`src/rtl/mem_arb_pkg.sv`:
```
// Shared types and helpers for the two-port memory arbiter.
package mem_arb_pkg;

  typedef enum logic [1:0] {
    SZ_B = 2'b00,
    SZ_H = 2'b01,
    SZ_W = 2'b10
  } size_e;

  typedef enum logic {
    IDLE,
    RMW_WR
  } state_e;

  typedef enum logic [1:0] {
    P_NONE,
    P_I,
    P_D
  } port_e;

  // The raw size code 11 behaves like a full word.
  function automatic size_e decode_size(input logic [1:0] raw);
    case (raw)
      2'b00:   decode_size = SZ_B;
      2'b01:   decode_size = SZ_H;
      default: decode_size = SZ_W;
    endcase
  endfunction

  // Splice right-justified store data into the word read back from memory.
  function automatic logic [31:0] merge_sub(input logic [31:0] rdata,
                                            input logic [31:0] wdata,
                                            input size_e       size);
    case (size)
      SZ_B:    merge_sub = {rdata[31:8], wdata[7:0]};
      SZ_H:    merge_sub = {rdata[31:16], wdata[15:0]};
      default: merge_sub = wdata;
    endcase
  endfunction

endpackage

```
`src/rtl/rr_arb2.sv`:
```
// Two-requester arbiter: round-robin on ties, or fixed data-port priority.
module rr_arb2 #(
  parameter bit RR_EN = 1'b1
) (
  input  logic clk,
  input  logic rst_n,
  input  logic en,
  input  logic req_fetch,
  input  logic req_data,
  output logic gnt_fetch,
  output logic gnt_data
);

  logic last_data;

  // Same-cycle grant; on a tie round-robin favours the port not served last.
  always_comb begin
    gnt_fetch = 1'b0;
    gnt_data  = 1'b0;
    if (en) begin
      if (req_fetch && req_data) begin
        if (RR_EN && last_data) begin
          gnt_fetch = 1'b1;
        end else begin
          gnt_data = 1'b1;
        end
      end else begin
        gnt_fetch = req_fetch;
        gnt_data  = req_data;
      end
    end
  end

  // History of the most recent grant; starts as "fetch" so the first tie goes to data.
  always_ff @(posedge clk or negedge rst_n) begin
    if (!rst_n) begin
      last_data <= 1'b0;
    end else if (gnt_data) begin
      last_data <= 1'b1;
    end else if (gnt_fetch) begin
      last_data <= 1'b0;
    end
  end

endmodule

```
`src/rtl/mem_port_arbiter.sv`:
```
// Shares one single-port Memoria32 between a fetch port and a load/store port;
// sub-word stores are turned into a read followed by a merged full-word write.
module mem_port_arbiter
  import mem_arb_pkg::*;
#(
  parameter bit RR_EN = 1'b1
) (
  input  logic        Clk,
  input  logic        Rst_n,
  input  logic        i_req,
  input  logic [31:0] i_addr,
  output logic        i_gnt,
  output logic        i_rvalid,
  output logic [31:0] i_rdata,
  input  logic        d_req,
  input  logic        d_we,
  input  logic [1:0]  d_size,
  input  logic [31:0] d_addr,
  input  logic [31:0] d_wdata,
  output logic        d_gnt,
  output logic        d_rvalid,
  output logic [31:0] d_rdata,
  output logic [31:0] mem_addr,
  output logic [31:0] mem_wdata,
  output logic        mem_wr_n,
  input  logic [31:0] mem_rdata
);

  state_e      state;
  port_e       owner;
  size_e       req_size;
  size_e       lat_size;
  logic [31:0] lat_addr;
  logic [31:0] lat_wdata;
  logic [31:0] last_addr;
  logic        sub_store;

  assign req_size  = decode_size(d_size);
  assign sub_store = d_we && (req_size != SZ_W);

  rr_arb2 #(
    .RR_EN(RR_EN)
  ) u_arb (
    .clk      (Clk),
    .rst_n    (Rst_n),
    .en       (state == IDLE),
    .req_fetch(i_req),
    .req_data (d_req),
    .gnt_fetch(i_gnt),
    .gnt_data (d_gnt)
  );

  // Memory port: merged write in RMW_WR, otherwise the winner's address, else hold.
  always_comb begin
    mem_addr  = last_addr;
    mem_wdata = '0;
    mem_wr_n  = 1'b1;
    if (state == RMW_WR) begin
      mem_addr  = lat_addr;
      mem_wr_n  = 1'b0;
      mem_wdata = merge_sub(mem_rdata, lat_wdata, lat_size);
    end else if (d_gnt) begin
      mem_addr = d_addr;
      if (d_we && !sub_store) begin
        mem_wr_n  = 1'b0;
        mem_wdata = d_wdata;
      end
    end else if (i_gnt) begin
      mem_addr = i_addr;
    end
  end

  // Read data is steered to whichever port owned the read issued last cycle.
  always_comb begin
    i_rvalid = (owner == P_I);
    d_rvalid = (owner == P_D);
    i_rdata  = i_rvalid ? mem_rdata : '0;
    d_rdata  = d_rvalid ? mem_rdata : '0;
  end

  // Sequencer: read ownership, held address, and the IDLE/RMW_WR state machine.
  always_ff @(posedge Clk or negedge Rst_n) begin
    if (!Rst_n) begin
      state     <= IDLE;
      owner     <= P_NONE;
      lat_addr  <= '0;
      lat_wdata <= '0;
      lat_size  <= SZ_B;
      last_addr <= '0;
    end else begin
      last_addr <= mem_addr;
      if (d_gnt && !d_we) begin
        owner <= P_D;
      end else if (i_gnt) begin
        owner <= P_I;
      end else begin
        owner <= P_NONE;
      end
      case (state)
        IDLE: begin
          if (d_gnt && sub_store) begin
            lat_addr  <= d_addr;
            lat_wdata <= d_wdata;
            lat_size  <= req_size;
            state     <= RMW_WR;
          end
        end
        default: state <= IDLE;
      endcase
    end
  end

endmodule

```
`config.mk`:
```
export PLATFORM = ihp-sg13g2
export DESIGN_NAME = mem_port_arbiter
export DESIGN_NICKNAME = d
export VERILOG_FILES = /design/src/rtl/mem_arb_pkg.sv /design/src/rtl/rr_arb2.sv /design/src/rtl/mem_port_arbiter.sv
export SDC_FILE = /design/constraint.sdc
export NUM_CORES = 1
export LEC_CHECK = 0
export BUFFER_PORTS_ARGS = -buffer_cell sg13g2_buf_4
export CORE_ASPECT_RATIO = 0.6
export CORE_UTILIZATION = 50
export DETAILED_ROUTE_END_ITERATION = 12
export GPL_ROUTABILITY_DRIVEN = 1
export PLACE_DENSITY = 0.91
export SYNTH_ARGS = -nofsm -noshare
export SYNTH_HDL_FRONTEND = slang
export SYNTH_SLANG_ARGS = --single-unit
```
`constraint.sdc`:
```
create_clock -name Clk -period 1.3 [get_ports Clk]
set_input_delay 0.065 -clock Clk [delete_from_list [all_inputs] [get_ports Clk]]
set_output_delay 0.065 -clock Clk [all_outputs]
set_load 0.1 [all_outputs]
```
== Yosys cells after proc, flatten, opt, wreduce, memory -nomap -nowiden ==
Index checks and enable logic that the tools add are counted.

* Register bits: 102
* Bits of input ports: 135
* Output and inout bits: 133
* Word-level logic and storage cells: 49

* Eq/ne operators: 5
* Mux-type cells: 25
* Bitwise operators: 1
* Reductions and logical operators: 11

{| class="wikitable"
|+ Operator list
! kind !! count
|-
| $mux 32 || 8
|-
| $pmux 32 s2 || 1
|-
| $mux 1 || 14
|-
| $eq 2x1->1 const B || 3
|-
| $logic_and 1x1->1 || 5
|-
| $logic_not 2->1 || 2
|-
| $pmux 2 s2 || 1
|-
| $eq 2x2->1 const B || 1
|-
| $logic_not 1->1 || 2
|-
| $mux 2 || 1
|-
| $ne 2x2->1 const B || 1
|-
| $reduce_and 2->1 || 1
|-
| $reduce_bool 2->1 || 1
|-
| $not 1->1 || 1
|}

== Logic depth before layout (Yosys ltp) ==
Gate-level depths: netlist of the first run.

* Depth in word-level cells: 9
* Mapped depth: 9
* Depth with buffers taken out: 4

== By module ==
From an unflattened synthesis of the first run, not the netlist that was laid out.

* Cell total of the unflattened synthesis: 571
* Area total of the unflattened synthesis: 10153.4 µm²

{| class="wikitable"
|+ Modules (own cells, without submodules)
! module !! times used !! cells an instance !! area each (µm²) !! seq. area each (µm²)
|-
| mem_port_arbiter || 1 || 563 || 10037.3 || 4947.9
|-
| rr_arb2 || 1 || 8 || 116.1 || 49.0
|}

== Worst setup path after synthesis of the first run ==
Ideal clock, no wire load.

* Path kind: reg2reg
* Start point: register state
* End point: register last_addr[30]
* Setup time: 317 ps
* Arrival time: 1612 ps
* Data required time: 983 ps
* Slack: -628 ps
* Cell stages (with the launch flop): 7
* Buffers on the path: 3
* Clock period less this slack: 1928 ps
* Path through: dfrbpq_1 > buf_8 > nand2b_2 > a21oi_2 > buf_4 > buf_1 > a22oi_1

* Elaborated cells between the ends (all ways): 5
* Classes of those cells: mux (5)

{| class="wikitable"
|+ RTL lines
! what !! line !! RTL
|-
| start, declared || mem_port_arbiter.sv:29 || <nowiki>state_e state;</nowiki>
|-
| start signal, assigned || mem_port_arbiter.sv:84 || <nowiki>state <= IDLE;</nowiki>
|-
| start signal, assigned || mem_port_arbiter.sv:105 || <nowiki>state <= RMW_WR;</nowiki>
|-
| start signal, assigned || mem_port_arbiter.sv:108 || <nowiki>default: state <= IDLE;</nowiki>
|-
| $mux 1 || rr_arb2.sv:20 || <nowiki>if (en) begin</nowiki>
|-
| via d_gnt || mem_port_arbiter.sv:20 || <nowiki>output logic d_gnt,</nowiki>
|-
| $mux 32 || mem_port_arbiter.sv:62 || <nowiki>end else if (d_gnt) begin</nowiki>
|-
| $mux 32 || mem_port_arbiter.sv:58 || <nowiki>if (state == RMW_WR) begin</nowiki>
|-
| via mem_addr[30] || mem_port_arbiter.sv:23 || <nowiki>output logic [31:0] mem_addr,</nowiki>
|-
| end signal, assigned || mem_port_arbiter.sv:91 || <nowiki>last_addr <= mem_addr;</nowiki>
|-
| end, declared || mem_port_arbiter.sv:35 || <nowiki>logic [31:0] last_addr;</nowiki>
|}

The timed path passes the listed nets, and every way through them passes these cells.
A chain may end at the register's enable or synchronous reset.

== Worst setup path after layout of the first run ==
* Start point: register u_arb.last_data
* End point: register last_addr[22]

* Cells in the longest elaborated chain, start to end: 6
* Elaborated cells between the ends (all ways): 9
* Classes of those cells: mux (9)

{| class="wikitable"
|+ RTL lines
! what !! line !! RTL
|-
| start, declared || rr_arb2.sv:14 || <nowiki>logic last_data;</nowiki>
|-
| start signal, assigned || rr_arb2.sv:37 || <nowiki>last_data <= 1'b0;</nowiki>
|-
| start signal, assigned || rr_arb2.sv:39 || <nowiki>last_data <= 1'b1;</nowiki>
|-
| start signal, assigned || rr_arb2.sv:41 || <nowiki>last_data <= 1'b0;</nowiki>
|-
| $mux 1 || rr_arb2.sv:22 || <nowiki>if (RR_EN && last_data) begin</nowiki>
|-
| $mux 1 || rr_arb2.sv:21 || <nowiki>if (req_fetch && req_data) begin</nowiki>
|-
| $mux 1 || rr_arb2.sv:20 ||
|-
| $mux 32 || mem_port_arbiter.sv:68 || <nowiki>end else if (i_gnt) begin</nowiki>
|-
| $mux 32 * || mem_port_arbiter.sv:62 ||
|-
| $mux 32 * || mem_port_arbiter.sv:58 ||
|}

Every way passes the cells marked *; elsewhere a longest branch is shown, timed or not.

==> flow_metrics.tcl, run 1 <==
set metrics [dict create \
    p_switching_mw 3.49 \
    critPathLaunchType "register" \
    drtIter0Drc 818 \
    setup_tns_ns -7.90 \
    arrival_ns 1.75 \
    final.period_utilization_pct 121 \
    grt_use_metal4_pct 1.21 \
    worstPathRequired_ns 1.48 \
    yosysSeqAreaShare_pct 48.6 \
    numCtsBuffers 17 \
    worst_pin_slew_ns 0.294 \
    dieWidth_um 220 \
    p_seq_share_pct 44.2 \
    wire_per_inst_um 40.0 \
    clk_latency_ns 0.30 \
    post-dp-hpwl_um 24400 \
    violations "max-fanout violations, negative setup slack" \
    hold_viol 0 \
    drive_above_1_share_pct 35.4 \
    grt_antenna_before_repair 0 \
    crit_type "register to register" \
    clock_tree.root_cell "buf_8" \
    dr.pass1.iters 5 \
    cts_tree "done" \
    swShare_pct 28.6 \
    crit_path_cell_trace "nand2b_2 -> buf_8 -> buf_16 -> nand3_1 -> nor2b_2 -> o21ai_1 -> buf_2 -> buf_1 -> buf_1 -> buf_1 -> buf_1 -> buf_1" \
    tap-cell-count 0 \
    clock_path_buffers 2 \
    yosysWarnings 1 \
    drc 0 \
    setup_ws_ns -0.270 \
    crit_fanout 6 \
    grt_pass1_wl_um 54400 \
    routed_wl_um 42200 \
    cp.buffers_inverters 8 \
    synthDistinctLibCells 23 \
    powerDensity_nw_per_um2 667 \
    vias 7036 \
    top_usage_layer "Metal2" \
    syn_area_um2 10300 \
    rsz0062_at_grt "true" \
    max_stage_delay_ns 0.18 \
    cts_sinks 102 \
    max_freq_ghz 0.637 \
    status "complete, but fails checks" \
    start_util_pct 50.7 \
    portBuffers 267 \
    syn_nets 717 \
    drv_fanout 1 \
    total_power_mw 12.2 \
    metal3_usage_pct 20.7 \
    layout.nets 1178 \
    placed_cells 892 \
    insertedDiodeCount 0 \
    cts.clk_slew.worst_paths_ns 0.03 \
    drv_slew 0 \
    p_clk_share_pct 24.3 \
    ir_worst_vdd_mv 12.1 \
    place.gp.congestion 0.569 \
    num_rows 29 \
    avgSynthCellArea_um2 17.7 \
    dieArea_um2 32100 \
    synthToLayoutAreaGrowth_pct 78.1 \
    hp-class "input pin to register" \
    pwr-share-comb_pct 31.6 \
    path_delay_family "buffers and inverters" \
    drv_cap 0 \
    endpoint_kind "register" \
    finalSetupViolCount 94 \
    fin_crit_ns 1.57 \
    crit_top_cell "buf_1" \
    critPathSlowestCell "dfrbpq_2" \
    grt_pass1_vias 6651 \
    drtAntennaViolNets 0 \
    grt_max_degree 17 \
    fin_skew_ns 0.00988 \
    coreArea_um2 20300 \
    ys_ff_latch 102 \
    relSlewSlack_pct 88.3 \
    rrSetupSlack_ns -0.27 \
    power.leakage_nw 398 \
    syn-instance-count 582 \
    die_h_um 146 \
    final_cells 1056 \
    grtUsageTotal_pct 15.1 \
    ios 268 \
    grt_util_metal2_pct 40.8 \
    p_int_mw 8.72 \
    via_per_inst 6.66 \
    htreeDepth 4 \
    overflow 0 \
]
## state kept, by name, indices dropped and copies added (netlist names)
| register | count |
|---|---|
| state | 1 |
| lat_addr | 32 |
| lat_wdata | 32 |
| lat_size | 2 |
| u_arb.last_data | 1 |
| last_addr | 32 |
| owner | 2 |
## cell usage after synthesis (all sizes together)
cell	instances	share of area, %
nand2	2	0.14
inv	33	1.7
a21o	32	4.0
nand3b	1	0.12
and2	97	8.6
nand3	31	2.7
a22oi	32	3.4
mux2	89	16
a21oi	2	0.23
o21ai	32	2.8
and3	1	0.12
buf	54	5.3
nor2	2	0.14
nor3	32	2.8
nand2b	4	0.41
nor2b	36	3.2
dfrbpq	102	49
## final timing paths
check	startpoint	endpoint	depth (start not counted)
max in group asynchronous	Rst_n	lat_wdata[28]	3
min in group asynchronous	Rst_n	lat_addr[21]	2
hold / removal	i_req	owner[1]	4
setup / recovery	u_arb.last_data	last_addr[22]	12
setup reg to reg	u_arb.last_data	last_addr[22]	12
hold reg to reg	lat_addr[9]	lat_addr[9]	1
## power groups by stage
stage	Combinational, mW	Clock [mW]	Sequential [mW]
after CTS	3.52	2.89	5.33
final	3.86	2.96	5.39
after floorplan	2.00	0	5.29
after global routing	3.99	3.09	5.43
after global placement	2.80	0	5.33
after detailed placement	2.89	0	5.35
## final cells by class
class,instances,area (µm²)
timing repair buffer,496,7680
clock inverter,10,54.4
fill,458,1950
clock buffer,22,786
sequential,102,5000
multi-input combinational,393,4600
inverter,33,180
## kinds of logic after synthesis
| kind of cell | synth area share, % |
|---|---|
| AND/OR/NAND/NOR | 18.2 |
| AO/OA/AOI/OAI | 10.4 |
| buffers and inverters | 7.03 |
| multiplexers | 15.7 |
| flip-flops | 48.6 |
## worst reg2reg max path: cells and delay by family (launching register included)
kind / cells / stage delay, ns
compound gates: 1 / 0.14
buf+inv: 8 / 0.70
flops: 1 / 0.18
simple gates: 3 / 0.44
## through the flow
step	hold slack (ns)	setup WS [ns]	utilization [%]	cell area [µm²]
2_1_floorplan	0.118	-0.399	-	10400
3_3_place_gp	0.198	0.0878	71.0	14400
3_5_place_dp	0.200	-0.0569	71.2	14400
4_1_cts	0.0703	-0.158	87.8	17800
5_1_grt	0.113	-0.378	90.4	18300
6_report	0.128	-0.270	90.4	18300
## placed cells by master (no fill, tap or decap)
master / instances
a21o_1: 32
a21oi_2: 2
a22oi_1: 32
and2_1: 97
and3_2: 1
buf_1: 95
buf_16: 29
buf_2: 35
buf_4: 203
buf_8: 89
dfrbpq_1: 99
dfrbpq_2: 3
dlygate4sd3_1: 67
inv_1: 43
mux2_1: 89
nand2_1: 2
nand2b_1: 2
nand2b_2: 2
nand3_1: 31
nand3b_1: 1
nor2_1: 1
nor2_2: 1
nor2b_1: 27
nor2b_2: 9
nor3_1: 32
o21ai_1: 32
## layer usage
| layer | vias up | part of all wire (%) | wire length, µm |
|---|---|---|---|
| Metal3 | 516 | 37 | 15700 |
| Metal5 | - | 0.071 | 30 |
| Metal4 | 4 | 11 | 4450 |
| Metal1 | 3008 | - | - |
| Metal2 | 3508 | 52 | 22100 |
## what timing repair did
action,in CTS,in global routing
hold endpoints to repair,67,0
resized for setup,131,50
hold buffers,67,0
endpoints found under the setup margin,133,188
pin swaps,61,31
setup buffers,46,33
cloned,0,0
(Power assumes the default switching activity.)
==> inputs of run 2 (changes only) <==
clock period = 1.5 ns   (was 1.3 ns; I/O delays follow)
==> run 2 against run 1 <==
The flow still finishes with violations (max-fanout violations, negative setup slack). Hold slack lost 0.12 ns. Setup slack gained 0.26 ns. Die area is the same. Core utilization shrank 7.2 points. Global-route usage shrank 1.7 points. Via count shrank 9.9%. Routed wire length shrank 18%.
==> flow_metrics.tcl, run 2 (synthesis results as in run 1) <==
set metrics [dict create \
    max_freq_ghz 0.660 \
    layout_common_cells "244 x buf_4, 101 x dfrbpq_1, 97 x and2_1" \
    routed_wl_um 34800 \
    die_h_um 146 \
    drv_fanout 1 \
    drtAntennaViolNets 0 \
    ios 268 \
    mostFrequentLayoutCell "buf_4" \
    setup.worst_path.end "mem_addr[24]" \
    drv_cap 0 \
    r2r-start "state" \
    finalSetupViolCount 1 \
    numCtsBuffers 17 \
    drive_above_1_share_pct 32.6 \
    arrival_ns 1.44 \
    final.period_utilization_pct 101 \
    dieArea_um2 32100 \
    placed_cells 890 \
    grtUsageTotal_pct 13.4 \
    drc 0 \
    drtIter0Drc 482 \
    worstSetupStartpoint "u_arb.last_data" \
    setup_ws_ns -0.0144 \
    fin_skew_ns 0.00489 \
    dieWidth_um 220 \
    setup_tns_ns -0.0144 \
    power.leakage_nw 433 \
    fin_crit_ns 1.51 \
    status "complete, but fails checks" \
    critPathLaunchType "register" \
    max_stage_delay_ns 0.24 \
    grt_max_degree 17 \
    final_core_util_pct 83.2 \
    crit_type "register to output port" \
    start_util_pct 50.7 \
    clock_path_buffers 2 \
    layout.nets 1129 \
    cts_sinks 102 \
    worstPathRequired_ns 1.42 \
    coreArea_um2 20300 \
    place_area_um2 14300 \
    crit_fanout 8 \
    tap-cell-count 0 \
    clk_latency_ns 0.30 \
    final_cells 1002 \
    crit_top_cell "buf_8" \
    synthToLayoutAreaGrowth_pct 63.9 \
    cts_tree "done" \
    critPathSlowestCell "o21ai_1" \
    post-dp-hpwl_um 24300 \
    relSlewSlack_pct 88.7 \
    rsz0062_at_grt "true" \
    wire_per_inst_um 34.7 \
    grt_pass1_vias 6261 \
    vias 6336 \
    violations "max-fanout violations, negative setup slack" \
    via_per_inst 6.32 \
    ff2ff_path_depth 13 \
    ir_worst_vdd_mv 5.53 \
    insertedDiodeCount 0 \
    reg2reg_to "last_addr[23]" \
    powerDensity_nw_per_um2 590 \
    worst_pin_slew_ns 0.283 \
    num_rows 29 \
    rrSetupSlack_ns 0.02 \
    cts.clk_slew.worst_paths_ns 0.03 \
    hp-class "input pin to register" \
    hold_viol 0 \
    final_cell_area_um2 16800 \
    grt_antenna_before_repair 0 \
    htreeDepth 4 \
    crit_path_cell_trace "nand2b_2 -> buf_8 -> buf_4 -> nand3_1 -> nor2b_1 -> o21ai_1 -> buf_8" \
    hold_slack_ns 0.00536 \
    dpl_worst_slack_ns 0.0493 \
    clock_tree.root_cell "buf_8" \
    place.gp.congestion 0.580 \
    drv_slew 0 \
    overflow 0 \
    reg_top3 "last_addr (32), lat_addr (32), lat_wdata (32)" \
    grt_pass1_wl_um 49300 \
    portBuffers 267 \
    endpoint_kind "output port" \
    dr.pass1.iters 5 \
    total_power_mw 9.94 \
]
run 2: cell type report:
cell class                 instances  area [µm²]
timing repair buffer             447        6300
clock buffer                      17         749
clock inverter                    10        54.4
fill                             627        3410
inverter                          33         180
sequential                       102        5000
multi-input combinational        393        4570
run 2: layer usage:
| layer | wire length (µm) | up-vias | global-route usage (%) |
|---|---|---|---|
| Metal2 | 19500 | 3143 | 36.5 |
| Metal1 | - | 2901 | - |
| Metal4 | 1880 | 5 | 0.370 |
| Metal3 | 13400 | 287 | 18.8 |
| Metal5 | 24 | - | 0 |
run 2: worst min path at each step:
| stage | start | slack, ns | depth (start not counted) | end |
|---|---|---|---|---|
| 2_1_floorplan | d_we | 0.13 | 1 | owner[1] |
| 3_3_place_gp | d_we | 0.21 | 2 | owner[1] |
| 3_5_place_dp | d_we | 0.21 | 2 | owner[1] |
| 4_1_cts | d_req | 0.001 | 3 | u_arb.last_data |
| 5_1_grt | d_req | 0.001 | 3 | u_arb.last_data |
| 6_report | d_req | 0.005 | 3 | u_arb.last_data |
run 2: where the power goes:
| group | internal, mW | switching (mW) | total [mW] |
|---|---|---|---|
| Clock | 1.62 | 0.847 | 2.46 |
| Combinational | 1.15 | 1.68 | 2.83 |
| Sequential | 4.43 | 0.217 | 4.65 |
| Total | 7.20 | 2.74 | 9.94 |
run 2: worst max-delay path, delay by kind of cell, from the launching register on:
family | cells | cell delay [ns]
buf+inv | 3 | 0.38
compound gates | 1 | 0.24
flops | 1 | 0.21
simple gates | 3 | 0.32
run 2: what timing repair did:
action                                  CTS  global route
setup buffers                            10             8
gates resized for setup                  26            57
hold buffers                             67             0
hold endpoints to repair                 70             0
endpoints found under the setup margin   65           100
pin swaps                                 2            12
